$ cat src/rtl/fifo_async_pkg.sv
// Shared definitions for both clock domains of the asynchronous FIFO:
// default pointer sizing and the Gray/binary conversion helpers.
package fifo_async_pkg;

  localparam int DEFAULT_ADDRESS_SIZE = 4;
  localparam int PTR_W                = DEFAULT_ADDRESS_SIZE + 1;

  // Gray to binary. The input is zero-extended to 32 bits, so callers cast the
  // result back to their own pointer width.
  function automatic logic [31:0] gray2bin(input logic [31:0] g);
    logic [31:0] b;
    b[31] = g[31];
    for (int i = 30; i >= 0; i--) begin
      b[i] = b[i+1] ^ g[i];
    end
    return b;
  endfunction

  // Binary to Gray: each bit differs from its upper neighbour.
  function automatic logic [31:0] bin2gray(input logic [31:0] b);
    return b ^ (b >> 1);
  endfunction

endpackage

$ cat src/rtl/two_ff_synchronizer.sv
// Two-flop synchroniser for a multi-bit Gray-coded bus.
// Only one bit changes per source update, so per-bit capture is coherent.
module two_ff_synchronizer #(
  parameter int WIDTH = 1
) (
  input  logic             clk,
  input  logic             rst_n,
  input  logic [WIDTH-1:0] d,
  output logic [WIDTH-1:0] q
);

  logic [WIDTH-1:0] meta_reg;

  // First stage may go metastable; second stage gives it a full cycle to settle.
  always_ff @(posedge clk or negedge rst_n) begin
    if (!rst_n) begin
      meta_reg <= '0;
      q        <= '0;
    end else begin
      meta_reg <= d;
      q        <= meta_reg;
    end
  end

endmodule

$ cat src/rtl/r_clk_module.sv
// Read-domain control of the asynchronous FIFO.
// Advances the Gray read pointer on accepted reads, drives the RAM read
// address, synchronises the write pointer and produces registered empty and
// occupancy flags. Optional feature macro: R_ALMOST_EMPTY_EN adds
// r_almost_empty (asserted when the next level is <= AEMPTY_THRESH).
module r_clk_module
  import fifo_async_pkg::*;
#(
  parameter int MEMORY_DEPTH  = 16,
  parameter int ADDRESS_SIZE  = DEFAULT_ADDRESS_SIZE,
  parameter int AEMPTY_THRESH = 2
) (
  input  logic                    r_clk,
  input  logic                    r_rst,
  input  logic                    r_en,
  input  logic [ADDRESS_SIZE:0]   w_ptr,
  output logic [ADDRESS_SIZE:0]   r_ptr,
  output logic [ADDRESS_SIZE-1:0] r_addr,
  output logic                    r_empty,
`ifdef R_ALMOST_EMPTY_EN
  output logic                    r_almost_empty,
`endif
  output logic [ADDRESS_SIZE:0]   r_level
);

  localparam int RPTR_W = ADDRESS_SIZE + 1;

  logic [RPTR_W-1:0] rq2_wptr;
  logic [RPTR_W-1:0] rq2_wbin;
  logic [RPTR_W-1:0] r_bin;
  logic [RPTR_W-1:0] r_bnext;
  logic [RPTR_W-1:0] r_gnext;
  logic [RPTR_W-1:0] level_next;
  logic              msb_q;
  logic              sync_rst_n;
  logic              unused_cfg;

  // The synchroniser uses an active-low reset.
  assign sync_rst_n = ~r_rst;

  two_ff_synchronizer #(
    .WIDTH (RPTR_W)
  ) u_wptr_sync (
    .clk   (r_clk),
    .rst_n (sync_rst_n),
    .d     (w_ptr),
    .q     (rq2_wptr)
  );

  // A read is accepted only while data is known to be present.
  assign r_bin      = RPTR_W'(gray2bin(32'(r_ptr)));
  assign r_bnext    = r_bin + RPTR_W'(r_en & ~r_empty);
  assign r_gnext    = RPTR_W'(bin2gray(32'(r_bnext)));
  assign rq2_wbin   = RPTR_W'(gray2bin(32'(rq2_wptr)));
  assign level_next = rq2_wbin - r_bnext;

  // Address MSB is the binary bit recovered from the top two Gray bits;
  // the lower bits are taken directly from the Gray pointer, matching the
  // write side so both ports address the same word.
  assign r_addr = {msb_q, r_ptr[ADDRESS_SIZE-2:0]};

  // Pointer, address MSB and flags all update from the next-pointer value.
  always_ff @(posedge r_clk or posedge r_rst) begin
    if (r_rst) begin
      r_ptr   <= '0;
      msb_q   <= 1'b0;
      r_empty <= 1'b1;
      r_level <= '0;
    end else begin
      r_ptr   <= r_gnext;
      msb_q   <= r_gnext[ADDRESS_SIZE] ^ r_gnext[ADDRESS_SIZE-1];
      r_empty <= (r_gnext == rq2_wptr);
      r_level <= level_next;
    end
  end

`ifdef R_ALMOST_EMPTY_EN
  // Almost-empty tracks the same next-level value as r_level.
  always_ff @(posedge r_clk or posedge r_rst) begin
    if (r_rst) begin
      r_almost_empty <= 1'b1;
    end else begin
      r_almost_empty <= (level_next <= RPTR_W'(AEMPTY_THRESH));
    end
  end

  // Depth/address consistency bit; nothing consumes it.
  assign unused_cfg = (MEMORY_DEPTH != (1 << ADDRESS_SIZE));
`else
  // Depth/address consistency bit; the threshold has no function here.
  assign unused_cfg = (MEMORY_DEPTH != (1 << ADDRESS_SIZE)) | (AEMPTY_THRESH < 0);
`endif

endmodule
$ cat config.mk
export PLATFORM = asap7
export DESIGN_NAME = r_clk_module
export DESIGN_NICKNAME = d
export VERILOG_FILES = /design/src/rtl/fifo_async_pkg.sv /design/src/rtl/two_ff_synchronizer.sv /design/src/rtl/r_clk_module.sv
export SDC_FILE = /design/constraint.sdc
export NUM_CORES = 1
export LEC_CHECK = 0
export BUFFER_PORTS_ARGS = -buffer_cell BUFx2_ASAP7_75t_R
export CAP_MARGIN = 20
export CORE_MARGIN = 1.5
export CORE_UTILIZATION = 48
export CORNER = TC
export DETAILED_ROUTE_END_ITERATION = 7
export PLACE_DENSITY = 0.71
export SYNTH_ARGS = -nofsm -noshare
export SYNTH_HDL_FRONTEND = slang
export SYNTH_SLANG_ARGS = --single-unit
$ cat constraint.sdc
# times in ps, capacitances in fF
create_clock -name r_clk -period 840 [get_ports r_clk]
set_input_delay 42 -clock r_clk [delete_from_list [all_inputs] [get_ports r_clk]]
set_output_delay 42 -clock r_clk [all_outputs]
set_load 0.5 [all_outputs]
$ cat asap7_excerpts/config.mk
# Some lines of asap7/config.mk
# The design's config.mk overrides what is set with ?=.
export DONT_USE_CELLS          = *x1p*_ASAP7* *xp*_ASAP7*
export DONT_USE_CELLS          += SDF* ICG*
export MIN_ROUTING_LAYER       ?= M2
export MIN_CLK_ROUTING_LAYER   ?= M4
export MAX_ROUTING_LAYER       ?= M7
$ cat asap7_excerpts/tech.lef
# Some lines of asap7/lef/asap7_tech_1x_201209.lef
LAYER M1
  TYPE ROUTING ;
  DIRECTION VERTICAL ;
  PITCH 0.036 ;
  WIDTH 0.018 ;
END M1
LAYER M2
  TYPE ROUTING ;
  DIRECTION HORIZONTAL ;
  WIDTH 0.018 ;
  PITCH 0.045 0.036 ;
END M2
LAYER M3
  TYPE ROUTING ;
  DIRECTION VERTICAL ;
  PITCH 0.036 ;
  WIDTH 0.018 ;
END M3
LAYER M4
  TYPE ROUTING ;
  DIRECTION HORIZONTAL ;
  PITCH 0.048 ;
  WIDTH 0.024 ;
END M4
LAYER M5
  TYPE ROUTING ;
  DIRECTION VERTICAL ;
  PITCH 0.048 ;
  WIDTH 0.024 ;
END M5
LAYER M6
  TYPE ROUTING ;
  DIRECTION HORIZONTAL ;
  PITCH 0.064 ;
  WIDTH 0.032 ;
END M6
LAYER M7
  TYPE ROUTING ;
  DIRECTION VERTICAL ;
  PITCH 0.064 ;
  WIDTH 0.032 ;
  TYPE ROUTING ;
  DIRECTION VERTICAL ;
END M7
# Some lines of asap7/lef/asap7sc7p5t_28_R_1x_220121a.lef
SITE asap7sc7p5t
  CLASS CORE ;
  SIZE 0.054 BY 0.270 ;
END asap7sc7p5t
$ cat asap7_excerpts/setRC.tcl
# Some lines of asap7/setRC.tcl
# kohm/um and fF/um, for estimates until the routed wires are extracted.
set_layer_rc -layer M2 -resistance 4.62311E-02 -capacitance 1.84542E-01
set_layer_rc -layer M3 -resistance 3.63251E-02 -capacitance 1.53955E-01
set_layer_rc -layer M4 -resistance 2.03083E-02 -capacitance 1.89434E-01
set_layer_rc -layer M5 -resistance 1.93005E-02 -capacitance 1.71593E-01
set_layer_rc -layer M6 -resistance 1.18619E-02 -capacitance 1.76146E-01
set_layer_rc -layer M7 -resistance 1.25311E-02 -capacitance 1.47030E-01
set_wire_rc -signal -resistance 3.23151E-02 -capacitance 1.73323E-01
set_wire_rc -clock -resistance 5.13971E-02 -capacitance 1.44549E-01
$ cat asap7_excerpts/cells.lib
/* Excerpt of the cell library that the flow read, with its values unchanged. Cells: for some kinds
   of gate, the type with the most instances after synthesis of the first run. Some cells of the
   worst setup path after layout of the first run are included. Some of that path's arcs have their
   delay table, with only the index points near the path's slews and loads. Where several tables fit
   an arc's edges, the slowest sets its delay; tables that set no delay on this path are left out.
   Further tables are examples, with their first few index points only. All files have the units and
   conditions of the first. Other cells, attributes and tables are omitted. */
/* asap7/lib/NLDM/asap7sc7p5t_INVBUF_RVT_TT_nldm_220122.lib.gz */
library (asap7sc7p5t_INVBUF_RVT_TT_nldm_211120) {
  delay_model : table_lookup;
  capacitive_load_unit (1,ff);
  leakage_power_unit : "1pW";
  time_unit : "1ps";
  voltage_unit : "1V";
  input_threshold_pct_fall : 50;
  input_threshold_pct_rise : 50;
  nom_temperature : 25;
  nom_voltage : 0.7;
  output_threshold_pct_fall : 50;
  output_threshold_pct_rise : 50;
  slew_lower_threshold_pct_fall : 10;
  slew_lower_threshold_pct_rise : 10;
  slew_upper_threshold_pct_fall : 90;
  slew_upper_threshold_pct_rise : 90;
  operating_conditions (PVT_0P7V_25C) {
    process : 1;
    temperature : 25;
    voltage : 0.7;
  }
  lu_table_template (delay_template_7x7_x1) {
    variable_1 : input_net_transition;
    variable_2 : total_output_net_capacitance;
  }
  cell (INVx1_ASAP7_75t_R) {
    area : 0.04374;
    leakage_power () {
      value : 51.1588;
    }
    pin (Y) {
      direction : output;
      function : "!A";
      max_capacitance : 46.08;
      timing () {
        related_pin : "A";
        timing_sense : negative_unate;
        timing_type : combinational;
        cell_fall (delay_template_7x7_x1) {
          index_1 ("10, 20, 40");
          index_2 ("1.44, 2.88");
          values ( \
            "10.1596, 14.8368", \
            "13.3743, 18.4017", \
            "17.8226, 24.5832" \
          );
        }
      }
    }
    pin (A) {
      direction : input;
      capacitance : 0.619928;
    }
  }
}
/* asap7/lib/NLDM/asap7sc7p5t_SEQ_RVT_TT_nldm_220123.lib */
library (asap7sc7p5t_SEQ_RVT_TT_nldm_220123) {
  lu_table_template (delay_template_7x7) {
    variable_1 : input_net_transition;
    variable_2 : total_output_net_capacitance;
  }
  power_lut_template (passive_power_template_7x1) {
    variable_1 : input_transition_time;
  }
  cell (DFFASRHQNx1_ASAP7_75t_R) {
    area : 0.37908;
    leakage_power () {
      value : 288.555;
    }
    pin (QN) {
      direction : output;
      function : "IQN";
      max_capacitance : 46.08;
      timing () {
        related_pin : "CLK";
        timing_sense : non_unate;
        timing_type : rising_edge;
        cell_fall (delay_template_7x7) {
          index_1 ("10, 20, 40");
          index_2 ("0.72, 1.44, 2.88, 5.76");
          values ( \
            "54.0278, 59.8579, 68.9454, 82.3745", \
            "57.3852, 63.2169, 72.3062, 85.7377", \
            "63.0432, 68.8819, 77.9739, 91.4094" \
          );
        }
      }
    }
    pin (CLK) {
      direction : input;
      capacitance : 0.462899;
      internal_power () {
        when : "(!D * !RESETN * !SETN * !QN)";
        rise_power (passive_power_template_7x1) {
          index_1 ("5, 10");
          values ( \
            "0.267014, 0.264108" \
          );
        }
      }
    }
    pin (D) {
      direction : input;
      capacitance : 0.561679;
    }
    pin (RESETN) {
      direction : input;
      capacitance : 0.73979;
    }
    pin (SETN) {
      direction : input;
      capacitance : 1.07945;
    }
    ff (IQN,IQNN) {
      clear : "!SETN";
      clocked_on : "CLK";
      next_state : "!D";
      preset : "!RESETN";
    }
  }
}
/* asap7/lib/NLDM/asap7sc7p5t_SIMPLE_RVT_TT_nldm_211120.lib.gz */
library (asap7sc7p5t_SIMPLE_RVT_TT_nldm_211120) {
  lu_table_template (delay_template_7x7_x1) {
    variable_1 : input_net_transition;
    variable_2 : total_output_net_capacitance;
  }
  power_lut_template (power_template_7x7_x1) {
    variable_1 : input_transition_time;
    variable_2 : total_output_net_capacitance;
  }
  cell (AND2x2_ASAP7_75t_R) {
    area : 0.08748;
    pin (Y) {
      direction : output;
      function : "(A * B)";
      max_capacitance : 92.16;
      timing () {
        related_pin : "B";
        timing_sense : positive_unate;
        timing_type : combinational;
        cell_fall (delay_template_7x7_x1) {
          index_1 ("10, 20");
          index_2 ("1.44, 2.88");
          values ( \
            "20.6979, 23.8095", \
            "24.3725, 27.4639" \
          );
        }
      }
    }
    pin (A) {
      direction : input;
      capacitance : 0.483326;
    }
    pin (B) {
      direction : input;
      capacitance : 0.526322;
    }
  }
  cell (FAx1_ASAP7_75t_R) {
    area : 0.20412;
    pin (CON) {
      direction : output;
      function : "(!A * !B) + (!A * !CI) + (!B * !CI)";
      max_capacitance : 46.08;
      timing () {
        related_pin : "B";
        timing_sense : negative_unate;
        timing_type : combinational;
        when : "(!A * CI)";
        cell_rise (delay_template_7x7_x1) {
          index_1 ("5, 10, 20, 40, 80");
          index_2 ("0.72, 1.44, 2.88");
          values ( \
            "20.7294, 26.5292, 37.8687", \
            "22.0323, 27.8644, 39.2851", \
            "25.1712, 31.0582, 42.4856", \
            "31.3969, 37.3889, 48.8179", \
            "40.8673, 48.7859, 62.1696" \
          );
        }
      }
    }
    pin (SN) {
      direction : output;
      function : "(A * B * !CI) + (A * !B * CI) + (!A * B * CI) + (!A * !B * !CI)";
      max_capacitance : 46.08;
    }
    pin (A) {
      direction : input;
      capacitance : 1.82696;
    }
    pin (B) {
      direction : input;
      capacitance : 1.99671;
    }
    pin (CI) {
      direction : input;
      capacitance : 1.49446;
    }
  }
  cell (NAND2x1_ASAP7_75t_R) {
    area : 0.08748;
    leakage_power () {
      value : 91.2355;
    }
    pin (Y) {
      direction : output;
      function : "(!A) + (!B)";
      max_capacitance : 46.08;
    }
    pin (A) {
      direction : input;
      capacitance : 0.990183;
    }
    pin (B) {
      direction : input;
      capacitance : 0.990331;
    }
  }
  cell (XNOR2x2_ASAP7_75t_R) {
    area : 0.16038;
    leakage_power () {
      value : 236.537;
    }
    pin (Y) {
      direction : output;
      function : "(A * B) + (!A * !B)";
      max_capacitance : 92.16;
      timing () {
        related_pin : "A";
        timing_sense : negative_unate;
        timing_type : combinational;
        when : "!B";
        cell_fall (delay_template_7x7_x1) {
          index_1 ("10, 20, 40, 80");
          index_2 ("1.44, 2.88");
          values ( \
            "35.4331, 39.0641", \
            "38.5392, 42.1549", \
            "43.2003, 46.8208", \
            "49.7252, 53.332" \
          );
        }
      }
      timing () {
        related_pin : "B";
        timing_sense : negative_unate;
        timing_type : combinational;
        when : "!A";
        cell_fall (delay_template_7x7_x1) {
          index_1 ("20, 40, 80");
          index_2 ("5.76, 11.52, 23.04");
          values ( \
            "47.8217, 58.1077, 77.2829", \
            "51.7357, 62.0223, 81.1895", \
            "57.3205, 67.564, 86.7248" \
          );
        }
      }
      internal_power () {
        related_pin : "B";
        when : "!A";
        rise_power (power_template_7x7_x1) {
          index_1 ("5, 10");
          index_2 ("1.44, 2.88, 5.76");
          values ( \
            "0.489691, 0.497529, 0.505231", \
            "0.485732, 0.493245, 0.500665" \
          );
        }
      }
    }
    pin (A) {
      direction : input;
      capacitance : 0.972655;
    }
    pin (B) {
      direction : input;
      capacitance : 0.940348;
    }
  }
  cell (XOR2x2_ASAP7_75t_R) {
    area : 0.16038;
    pin (Y) {
      direction : output;
      function : "(A * !B) + (!A * B)";
      max_capacitance : 92.16;
      timing () {
        related_pin : "B";
        timing_sense : negative_unate;
        timing_type : combinational;
        when : "A";
        cell_rise (delay_template_7x7_x1) {
          index_1 ("10, 20, 40, 80");
          index_2 ("1.44, 2.88, 5.76");
          values ( \
            "34.2749, 38.0655, 44.5554", \
            "37.7394, 41.5295, 48.0387", \
            "43.6157, 47.4716, 53.9766", \
            "52.0016, 55.7896, 62.2897" \
          );
        }
      }
    }
    pin (A) {
      direction : input;
      capacitance : 0.920837;
    }
    pin (B) {
      direction : input;
      capacitance : 0.972031;
    }
  }
}
# Word-level counts from Yosys, hierarchy flattened
# Cells that the tools add are included.
[totals]
reg_bits = 22
input_bits = 8
out_inout_bits = 15
[classes]
addsub = 2
eq_ne = 1
n_bitwise = 12
[op_table]
columns = ["operator", "n"]
rows = [
  ["1-bit XOR", 9],
  ["5-bit adder", 1],
  ["1-bit by 5-bit AND with 5-bit output", 1],
  ["5-bit equality test", 1],
  ["1-bit inverter with 5-bit output", 1],
  ["5-bit subtractor", 1],
  ["5-bit by 4-bit XOR with 5-bit output", 1],
]

# Longest topological paths before layout
# Gate-level depths: netlist of the first run.
[logic_depth]
word_depth = 7
depth_mapped = 10
depth_no_buf = 10

# By module
# Synthesis of the first run repeated with hierarchy kept, for this count alone.
[unflattened]
cells_unflattened = 115
hier_area_um2 = 17.700
[modules_own_cells]
columns = ["mod", "instances", "cells_each", "area_per_inst_um2"]
rows = [
  ["r_clk_module", 1, 94, 13.137],
  ["two_ff_synchronizer", 1, 21, 4.564],
]

# Worst setup path before layout of the first run
# OpenSTA, ideal clock, no wires.
[synth_path]
path_type = "reg2reg"
start = "register r_ptr[3]"
end = "register r_level[3]"
setup_time_ps = 18.9
t_arrival_ps = 390.9
t_required_ps = 821.1
path_slack_ps = 430.2
path_stages_with_launch = 11
n_path_buf = 0
period_less_slack_ps = 409.8
path_cell_list = "DFFASRHQNx1 -> XOR2x2 -> XNOR2x2 -> XNOR2x2 -> XNOR2x2 -> AND2x2 -> FAx1 -> INVx1 -> FAx1 -> XNOR2x2 -> XNOR2x2"
[synth_between]
elab_chain_cells = 6
[synth_lines]
columns = ["item", "line_no", "source"]
rows = [
  ["start, declared", "r_clk_module.sv:17", "output logic [ADDRESS_SIZE:0] r_ptr,"],
  ["start signal, assigned", "r_clk_module.sv:70", "r_ptr <= r_gnext;"],
  ["1-bit XOR (*)", "fifo_async_pkg.sv:14", "b[i] = b[i+1] ^ g[i];"],
  ["1-bit XOR (3 in a row)", "fifo_async_pkg.sv:14", ""],
  ["5-bit adder (*)", "r_clk_module.sv:52", "assign r_bnext = r_bin + RPTR_W'(r_en & ~r_empty);"],
  ["5-bit subtractor (*)", "r_clk_module.sv:55", "assign level_next = rq2_wbin - r_bnext;"],
  ["net level_next[3]", "r_clk_module.sv:33", "logic [RPTR_W-1:0] level_next;"],
  ["end signal, assigned", "r_clk_module.sv:73", "r_level <= level_next;"],
  ["end, declared", "r_clk_module.sv:23", "output logic [ADDRESS_SIZE:0] r_level"],
]
# The timed path passes the listed nets; every way through them passes the cells marked *.

# Final worst setup path of the first run
# Ends and elaborated chain as after synthesis.

# Cells and area after synthesis of the first run, for the excerpt's cell types
[synth_cells_by_type]
columns = ["lib_cell", "n", "total_area_um2"]
rows = [
  ["DFFASRHQNx1", 22, 8.340],
  ["INVx1", 20, 0.875],
  ["XNOR2x2", 12, 1.925],
  ["NAND2x1", 6, 0.525],
  ["AND2x2", 4, 0.350],
  ["XOR2x2", 3, 0.481],
  ["FAx1", 2, 0.408],
  ["types not in the excerpt (19)", 38, 4.184],
  ["total", 107, 17.088],
]

# Cell delays on the worst setup path of the routed design of the first run
# Loads are pin plus wire capacitance. Wire resistance can move a delay away from a plain table lookup.
[layout_launch]
path_type = "reg2reg"
launch_clk_at_ps = 48.1
[layout_path_arcs]
columns = ["lib_cell", "arc", "edges", "input_wire_delay_ps", "input_transition_ps", "fanout", "output_load_fF", "cell_delay_ps"]
rows = [
  ["DFFASRHQNx1", "CLK to QN", "rise to fall", 0.0, 38.1, 3, 2.51, 75.0],
  ["XOR2x2", "B to Y", "fall to rise", 0.2, 36.1, 3, 3.08, 46.7],
  ["XNOR2x2", "B to Y", "rise to fall", 0.1, 20.0, 7, 6.05, 48.1],
  ["XNOR2x2", "B to Y", "fall to rise", 0.4, 28.6, 3, 2.69, 37.6],
  ["XNOR2x2", "A to Y", "rise to fall", 0.1, 18.6, 2, 1.49, 38.2],
  ["AND2x2", "B to Y", "fall to fall", 0.1, 12.1, 1, 2.04, 22.7],
  ["FAx1", "B to CON", "fall to rise", 0.1, 12.2, 1, 0.70, 22.6],
  ["INVx1", "A to Y", "rise to fall", 0.0, 36.6, 2, 2.79, 23.0],
  ["FAx1", "B to CON", "fall to rise", 0.2, 27.1, 1, 1.04, 30.0],
  ["XNOR2x2", "A to Y", "rise to fall", 0.1, 39.9, 1, 0.96, 41.9],
  ["XNOR2x2", "B to Y", "fall to rise", 0.1, 10.3, 1, 0.68, 28.1],
]
[layout_path_end]
t_arrival_ps = 463.6
t_required_ps = 877.4
path_slack_ps = 413.9

==> results_dict.tcl, run 1 <==
set metrics [dict create \
    result_of_the_run "completed" \
    drt_drc_violations_left 0 \
    wl_m4_um 18 \
    grt_start_max_net_pins 23 \
    power-per-cell-area_nw_per_um2 8940 \
    hpwl_um 205 \
    gr-max-usage-layer "M2" \
    finish.cell_count_without_fillers 200 \
    p_int_mw 0.117 \
    fp-row-count 21 \
    floorplan.core_area_um2 33.7 \
    synth_top_area_share_pct 48.8 \
    critical_path_peak_fanout 7 \
    max-clock-path-buffers 2 \
    post-place-cells 186 \
    setup_viol 0 \
    fp.dieW_um 8.97 \
    final_critical_period_ps 426 \
    synth.ff_latch_count 22 \
    grt_setup_unrepaired "no" \
    drt-wirelength-per-cell_um 1.28 \
    via_count_of_the_first_global_routing_pass 951 \
    die_height_um 8.97 \
    timing.critical_path.from_type "register" \
    layout_commonest_cell "BUFx2_ASAP7_75t_R" \
    achievable-frequency_mhz 2350 \
    post-cts-setup-buffer-count 0 \
    fraction_of_power_consumed_by_the_clock_network_pct 7.3 \
    layout.nets 169 \
    syn_area_um2 17.1 \
    yosysTopAreaCell "DFFASRHQNx1_ASAP7_75t_R" \
    swShare_pct 38.5 \
    post_drt_via_cell_ratio 5.03 \
    timing.final.crit_share_pct 50.7 \
    utilization_pct 63.2 \
    ctsHtreeMaxLevel 1 \
    m2_track_usage_gr_pct 8.43 \
    max_cap_violations 0 \
    groute.layer.m4.usage_pct 1.77 \
    share_comb_of_total_power_pct 65.3 \
    synth_cells 107 \
    gp_congestion 0.465 \
    synthTopCellsByArea "DFFASRHQNx1_ASAP7_75t_R (49%), XNOR2x2_ASAP7_75t_R (11%), INVx1_ASAP7_75t_R (5.1%), NAND2x1_ASAP7_75t_R (3.1%), XOR2x2_ASAP7_75t_R (2.8%)" \
    detail_route.wirelength_um 256 \
    numClockSinks 22 \
    synth_warnings 1 \
    grt_pass1_wl_um 413 \
    holdBufCountCts 5 \
    share_seq_of_total_power_pct 27.4 \
    postCtsResizedCells 0 \
    vias 1005 \
    tightestPinTransition_ps 180 \
    critical_path_arrival_ps 464 \
    static-leakage-power_nw 12.6 \
    clock_tree.root_cell "BUFx2_ASAP7_75t_R" \
    worst_hold_path.num_cells 3 \
    drive_gt1_share_pct 42.4 \
    avgSynthCellArea_um2 0.160 \
    most-common-layout-cells "BUFx2_ASAP7_75t_R (35), DFFASRHQNx1_ASAP7_75t_R (22), TIEHIx1_ASAP7_75t_R (22), INVx1_ASAP7_75t_R (20), XNOR2x2_ASAP7_75t_R (12)" \
    worst_skew_pair.late_latency_ps 49 \
    globalRouteOverflowTotal 0 \
    floorplan.initialDensity_pct 50.7 \
    multi_input_area_um2 7.25 \
    die-area_um2 80.4 \
    synth.distinct_cells 26 \
    fillers 174 \
    clk_pin_slew_ps 38 \
    hold_path.class "in2reg" \
    irDropWorstVdd_v 0.00270 \
    tritoncts "built" \
    power.switching_mw 0.0732 \
    timing_worst_setup_path_type "reg2reg" \
    diodes 0 \
    fin_skew_ps 4.04 \
    final_antenna_net_count 0 \
    post_route_m2_wirelength_um 94 \
    crit_path_end_kind "register" \
    global_route.usage.total_pct 4.10 \
    tritoncts.num_buffers 3 \
    timing.slew.headroom_pct 43.6 \
    wl_m3_um 135 \
    layout.area.seq_um2 8.34 \
    timing.setup.tns_ps 0 \
    detailedRoute.firstPassIterationCount 2 \
    io_pins 23 \
    synth_sequential_area_ratio_pct 48.8 \
    global_route.usage.m3_pct 8.21 \
    syn_to_final_growth_pct 24.5 \
    finalHoldViolCount 0 \
    place.port_buffers 22 \
    r2r.worst_path.cells 10 \
    critPathRequiredTime_ps 877 \
    detail_route.iter0.violations 37 \
    maxSlewViolCount 0 \
]
-- cell type report --
cell class	instances	area share, %
tap	42	5.76
multi-input combinational	58	34.1
sequential	22	39.2
clock inverter	1	0.343
timing repair buffer	32	11.0
clock buffer	3	1.03
tie	22	4.52
inverter	20	4.11
-- worst max-delay path, cell delays in order (launching register included) --
cell and delay [ps]:
DFFASRHQNx1_ASAP7_75t_R 75, XOR2x2_ASAP7_75t_R 47, XNOR2x2_ASAP7_75t_R 48, XNOR2x2_ASAP7_75t_R 38, XNOR2x2_ASAP7_75t_R 38, AND2x2_ASAP7_75t_R 23, FAx1_ASAP7_75t_R 23, INVx1_ASAP7_75t_R 23
FAx1_ASAP7_75t_R 30, XNOR2x2_ASAP7_75t_R 42, XNOR2x2_ASAP7_75t_R 28
-- power groups by stage --
stage	clock network [mW]	logic, mW	registers, mW
floorplan	0	0.114	0.0498
global placement	0	0.122	0.0530
detailed placement	0	0.124	0.0532
CTS	0.0141	0.125	0.0522
global route	0.0154	0.130	0.0529
finish	0.0139	0.124	0.0522
-- cells by family (layout without fill, tap and decap cells) --
family	Yosys count	after routing	synth area share (%)
adder cells (fa/ha/maj)	4	4	3.92
XOR/XNOR	18	18	17.2
buffers and inverters	26	56	8.53
flip-flops	22	22	48.8
AO/OA/AOI/OAI	14	14	8.62
other	1	22	0.256
AND/OR/NAND/NOR	22	22	12.7
-- routing by layer --
layer  vias to the layer above  share of wire, %
M7                           -                 0
M1                         391                 -
M2                         565                37
M3                          39                53
M5                           0               2.7
M4                          10               7.0
M6                           0                 0
-- stage by stage --
stage | power [mW] | hold slack (ps) | worst slack (ps) | cell area, µm²
floorplan | 0.164 | 31.6 | 430 | 18.0
global placement | 0.175 | 47.1 | 424 | 20.3
detailed placement | 0.178 | 47.5 | 418 | 20.3
CTS | 0.191 | 1.48 | 414 | 20.9
global route | 0.198 | 15.4 | 401 | 21.3
finish | 0.190 | 20.0 | 414 | 21.3
-- final timing paths --
kind,from,to,slack (ps)
max reg2reg,r_ptr[3],r_level[3],414
min reg2reg,u_wptr_sync.meta_reg[4],u_wptr_sync.q[4],45
min in group asynchronous,r_rst,u_wptr_sync.meta_reg[0],32
min,w_ptr[4],u_wptr_sync.meta_reg[4],20
max in group asynchronous,r_rst,r_empty,734
max,r_ptr[3],r_level[3],414
-- synth_stat cells (all sizes together) --
master	number
AND2	5
AND3	2
AND4	2
AO21	4
AOI21	3
BUF	6
DFFASRHQN	22
FA	2
INV	20
MAJ	2
NAND2	6
NAND3	1
NOR2	2
OA21	3
OA211	2
OAI21	2
OR2	1
OR3	3
TIEHI	1
XNOR2	14
XOR2	4
Note: power is estimated with default switching activity, not from simulation.
==> run 2, diff against run 1 <==
- ABC_AREA: unset -> 1
- PLACE_DENSITY: 0.71 -> 0.72
- clock period: 840 -> 380 ps (I/O delays scaled with it)
==> run 2 against run 1 <==
Via count rose by 52%. Worst setup slack got worse by 410 ps. Synthesized area rose by 32%. Utilization rose by 2.5 points. Critical path type unchanged. Die area rose by 21%. Sequential cell count did not move. Clock-buffer cell count did not move. Critical path depth rose by 3. Synthesized cell count rose by 51%. Design area rose by 36%. Final cell count rose by 43%.
==> results_dict.tcl, run 2 <==
set metrics [dict create \
    result_of_the_run "completed" \
    critical_path_peak_fanout 4 \
    floorplan.core_area_um2 44.1 \
    hold_path.class "in2async" \
    gp_congestion 0.498 \
    postSynth.asyncResetShare_pct 100 \
    detail_route.iter0.violations 16 \
    tritoncts.num_buffers 3 \
    avgSynthCellArea_um2 0.139 \
    drive_gt1_share_pct 39.5 \
    max_stage_delay_ps 80 \
    synth.ff_latch_count 22 \
    hpwl_um 325 \
    die-area_um2 96.9 \
    final_antenna_net_count 0 \
    timing_worst_setup_path_type "reg2reg" \
    post-synth-top-count-cell "INVx1_ASAP7_75t_R" \
    synth_top_area_share_pct 37.1 \
    critical-path-top-cell-by-count "XOR2x2_ASAP7_75t_R" \
    critPathSlowestCell "DFFASRHQNx1_ASAP7_75t_R" \
    ctsHtreeMaxLevel 1 \
    worst_skew_pair.late_latency_ps 50 \
    grt_start_max_net_pins 23 \
    synth_cells 162 \
    detail_route.wirelength_um 392 \
    cp_cell_sequence "XOR2x2, NAND2x2, AOI21x1, OAI21x1, NAND2x1, XOR2x2, INVx2, NOR2x1, FAx1, INVx1, BUFx3, FAx1, XOR2x2" \
    synth_top_flop_cell "DFFASRHQNx1_ASAP7_75t_R" \
    achievable-frequency_mhz 2660 \
    timing.critical_path.from_type "register" \
    critPathRequiredTime_ps 417 \
    most-common-layout-cells "BUFx2_ASAP7_75t_R (40), BUFx3_ASAP7_75t_R (24), INVx1_ASAP7_75t_R (23)" \
    max_cap_violations 0 \
    setup_viol 0 \
    globalRouteOverflowTotal 0 \
    drt-wirelength-per-cell_um 1.37 \
    syn_to_final_growth_pct 28.9 \
    floorplan.initialDensity_pct 51.0 \
    detailedRoute.firstPassIterationCount 2 \
    grt_setup_unrepaired "yes" \
    io_pins 23 \
    tritoncts "built" \
    crit_path_end_kind "register" \
    final_worst_path_setup_slack_ps 4.39 \
    fp.dieW_um 9.84 \
    critPathBufInv 3 \
    max-clock-path-buffers 2 \
    global_route.usage.m3_pct 11.9 \
    numClockSinks 22 \
    tightestPinTransition_ps 189 \
    syn_area_um2 22.5 \
    fillers 218 \
    yosysTopAreaCell "DFFASRHQNx1_ASAP7_75t_R" \
    place.port_buffers 22 \
    vias 1528 \
    gr-max-usage-layer "M3" \
    fp-row-count 24 \
    synth.cells.most_frequent "INVx1_ASAP7_75t_R (24), DFFASRHQNx1_ASAP7_75t_R (22), OAI21x1_ASAP7_75t_R (22)" \
    diodes 0 \
    synthTopCellsByArea "DFFASRHQNx1_ASAP7_75t_R (37%), OAI21x1_ASAP7_75t_R (11%), AOI21x1_ASAP7_75t_R (8.8%), NOR2x1_ASAP7_75t_R (5.8%), XOR2x2_ASAP7_75t_R (5.7%)" \
    finish.instance_area_um2 29.0 \
    m2_track_usage_gr_pct 10.2 \
    global_route.usage.total_pct 5.27 \
    timing.final.crit_share_pct 98.8 \
    synth.distinct_cells 25 \
    synth_warnings 1 \
    timing.slew.headroom_pct 41.1 \
    maxSlewViolCount 0 \
    final_critical_period_ps 376 \
    drt_drc_violations_left 0 \
    groute.layer.m4.usage_pct 1.65 \
    clock_tree.root_cell "BUFx2_ASAP7_75t_R" \
    die_height_um 9.84 \
    critical_path_arrival_ps 413 \
    via_count_of_the_first_global_routing_pass 1556 \
    finalHoldViolCount 0 \
    layout_commonest_cell "BUFx2_ASAP7_75t_R" \
    grt_pass1_wl_um 680 \
    clk_pin_slew_ps 42 \
    synth_sequential_area_ratio_pct 37.1 \
    pre_cts_slack_ps 0.158 \
    layout.nets 249 \
    post_drt_via_cell_ratio 5.34 \
    timing.critical_path.max_delay_family "XOR/XNOR gates" \
    postPlaceCellArea_um2 27.3 \
    fin_skew_ps 5.72 \
]
-- run 2: cell types whose count changed after synthesis, sizes merged, moves of 7 or more --
cell | previous run | this run
XOR2 | 4 | 11
XNOR2 | 14 | 1
NAND2 | 6 | 14
OAI21 | 2 | 22
AOI21 | 3 | 17
NOR2 | 2 | 21
INV | 20 | 29
-- run 2: worst paths after layout --
kind	endpoint	slack, ps	from	depth (start not counted)
setup / recovery	r_level[3]	4	r_ptr[3]	13
hold / removal	u_wptr_sync.meta_reg[2]	10	r_rst	2
setup reg to reg	r_level[3]	4	r_ptr[3]	13
hold reg to reg	u_wptr_sync.q[0]	45	u_wptr_sync.meta_reg[0]	1
max in group asynchronous	r_empty	294	r_rst	2
min in group r_clk	u_wptr_sync.meta_reg[0]	12	w_ptr[0]	4
-- run 2: area by class of cell --
class,instances,area (µm²),share of cell area (%)
flip-flops and latches,22,8.34,28.8
clock buffers,3,0.219,0.755
repair buffers,61,4.80,16.6
well taps,48,1.40,4.83
clock inverters,1,0.0729,0.252
tie cells,22,0.962,3.32
inverters,29,1.37,4.73
multi-input cells,100,11.8,40.8
-- run 2: per-layer routing --
layer / wire length, µm / vias to the layer above
M1: - / 615
M2: 137 / 833
M3: 218 / 67
M4: 25 / 13
M5: 10 / 0
M6: 0 / 0
M7: 0 / -
-- run 2: timing repair --
action / 4_1_cts / 5_1_grt
hold endpoints to repair: 5 / 0
setup buffers: 1 / 2
pin swaps: 3 / 11
cloned: 0 / 0
resized for setup: 0 / 0
hold buffers: 15 / 0
endpoints found under the setup margin: 2 / 4
-- run 2: kinds of logic after synthesis --
| logic type | share of synthesized area, % |
|---|---|
| AND/OR/NAND/NOR | 19.8 |
| AO/OA/AOI/OAI | 21.4 |
| buffers and inverters | 10.4 |
| flip-flops | 37.1 |
| XOR/XNOR | 8.75 |
| adder cells (fa/ha/maj) | 2.40 |
| other | 0.195 |
-- run 2: per-stage QoR --
stage               instances  hold slack (ps)  utilization (%)  setup TNS (ps)
CTS                       284             10.8             65.3               0
detailed placement        264             24.5             62.0               0
finish                    286             10.3             65.7               0
global placement          264             24.4             62.0               0
floorplan                 183             8.62                -           -11.4
global route              286             9.53             65.7           -35.4
Power of run 2 is left out: the tool's default activity adds up to more than one toggle a clock period on the data nets, which glitch-free logic cannot reach.
==> run 3, diff against run 2 <==
- CORE_ASPECT_RATIO: unset -> 0.75
==> run 3 against run 2 <==
Final cell count fell by 1.7%. Critical path type unchanged. Via count decreased by 2.2%. Register-to-register slack got worse by 4 ps.
==> results_dict.tcl, run 3 (synthesis gave the netlist of run 2 again) <==
set metrics [dict create \
    result_of_the_run "completed" \
    post-place-cells 259 \
    post_drt_via_cell_ratio 5.32 \
    grt_pass1_wl_um 646 \
    tritoncts "built" \
    place.port_buffers 22 \
    worstReg2RegStart "r_ptr[4]" \
    die_height_um 8.93 \
    finish.cell_count_without_fillers 281 \
    hold_path.class "in2async" \
    clock_tree.root_cell "BUFx2_ASAP7_75t_R" \
    critical_path_arrival_ps 410 \
    grt_start_max_net_pins 23 \
    detail_route.wirelength_um 363 \
    finalHoldViolCount 0 \
    timing.slew.headroom_pct 42.3 \
    post_route_m2_wirelength_um 147 \
    gp_congestion 0.501 \
    layout.nets 251 \
    vias 1495 \
    r2r.worst_path.cells 13 \
    wl_m3_um 181 \
    timing.final.crit_share_pct 99.9 \
    final_critical_period_ps 380 \
    numClockSinks 22 \
    via_count_of_the_first_global_routing_pass 1517 \
    fin_skew_ps 4.90 \
    ctsHtreeMaxLevel 1 \
    final_worst_path_setup_slack_ps 0.465 \
    detail_route.iter0.violations 28 \
    io_pins 23 \
    tritoncts.num_buffers 3 \
    critPathRequiredTime_ps 411 \
    utilization_pct 64.8 \
    ff2ff_setup_slack_ps 0.5 \
    diodes 0 \
    fp.dieW_um 10.9 \
    timing.critical_path.from_type "register" \
    crit_path_end_kind "register" \
    globalRouteOverflowTotal 0 \
    max-clock-path-buffers 2 \
    drt_drc_violations_left 0 \
    pre_cts_slack_ps -0.120 \
    setup_viol 0 \
    critical_path_peak_fanout 4 \
    maxSlewViolCount 0 \
    r2r_end "r_empty" \
    layout_commonest_cell "BUFx2_ASAP7_75t_R" \
    tightestPinTransition_ps 185 \
    detailedRoute.firstPassIterationCount 3 \
    clk_pin_slew_ps 36 \
    postCtsResizedCells 0 \
    fp-row-count 21 \
    worst_skew_pair.late_latency_ps 47 \
    drt-wirelength-per-cell_um 1.29 \
    hpwl_um 304 \
    max_cap_violations 0 \
    grt_setup_unrepaired "yes" \
    floorplan.initialDensity_pct 50.3 \
    achievable-frequency_mhz 2630 \
    global_route.usage.total_pct 4.95 \
    die-area_um2 97.3 \
    floorplan.core_area_um2 44.7 \
    final_antenna_net_count 0 \
    drive_gt1_share_pct 39.7 \
    wl_m4_um 24 \
    timing_worst_setup_path_type "reg2reg" \
    most-common-layout-cells "BUFx2_ASAP7_75t_R (40), BUFx3_ASAP7_75t_R (25), INVx1_ASAP7_75t_R (23)" \
    syn_to_final_growth_pct 28.8 \
]
## run 3: cell count changes in the layout (fill, tap and decap cells not counted), sizes merged
cell / before / now
BUF: 64 / 66
INV: 30 / 29
## run 3: routing by layer
metal | vias to the layer above | GRT usage [%] | share of wire (%)
M1 | 620 | - | -
M2 | 816 | 10.6 | 40
M3 | 45 | 10.4 | 50
M4 | 14 | 2.06 | 6.6
M5 | 0 | 0.969 | 2.8
M6 | 0 | 0 | 0
M7 | - | 0 | 0
## run 3: area by class of cell
cell class	count	area, µm²
fill	235	15.7
multi-input combinational	100	11.8
sequential	22	8.34
timing repair buffer	63	5.03
inverter	29	1.37
tap	42	1.22
tie	22	0.962
clock buffer	3	0.219
## run 3: worst max-delay path, stage by stage, from the launching register on
cell and delay [ps]:
DFFASRHQNx1_ASAP7_75t_R 80, XOR2x2_ASAP7_75t_R 52, BUFx3_ASAP7_75t_R 26, NOR2x1_ASAP7_75t_R 16, OAI21x1_ASAP7_75t_R 18, AOI21x1_ASAP7_75t_R 12
OAI21x1_ASAP7_75t_R 29, NOR3x1_ASAP7_75t_R 29, BUFx3_ASAP7_75t_R 27, OAI21x1_ASAP7_75t_R 18, AOI21x1_ASAP7_75t_R 14, NOR2x1_ASAP7_75t_R 14
NAND2x1_ASAP7_75t_R 14, NOR2x2_ASAP7_75t_R 11
## run 3: per-stage QoR
step / setup TNS [ps] / instance area [µm²] / hold slack [ps]
floorplan: -11.4 / 23.5 / 8.62
global route: -37.4 / 29.0 / 13.7
detailed placement: -0.120 / 27.2 / 24.5
CTS: -3.69 / 28.8 / 12.5
global placement: 0 / 27.2 / 24.4
finish: 0 / 29.0 / 10.0
## run 3: worst max path at each step
stage	startpoint	to	slack, ps	cells past startpoint
6_report	r_ptr[4]	r_empty	0.5	13
4_1_cts	r_ptr[3]	r_level[3]	-3	13
3_5_place_dp	r_ptr[3]	r_level[3]	-0.1	13
5_1_grt	r_ptr[4]	r_empty	-14	13
2_1_floorplan	r_ptr[4]	r_level[4]	-11	14
3_3_place_gp	r_ptr[3]	r_level[4]	3	13
## run 3: timing repair
item / in CTS / in global routing
setup endpoints to repair: 3 / 4
pin swaps: 4 / 8
setup buffers: 2 / 2
hold buffers: 15 / 0
hold endpoints to repair: 5 / 0
Power of run 3 is left out for the same reason.
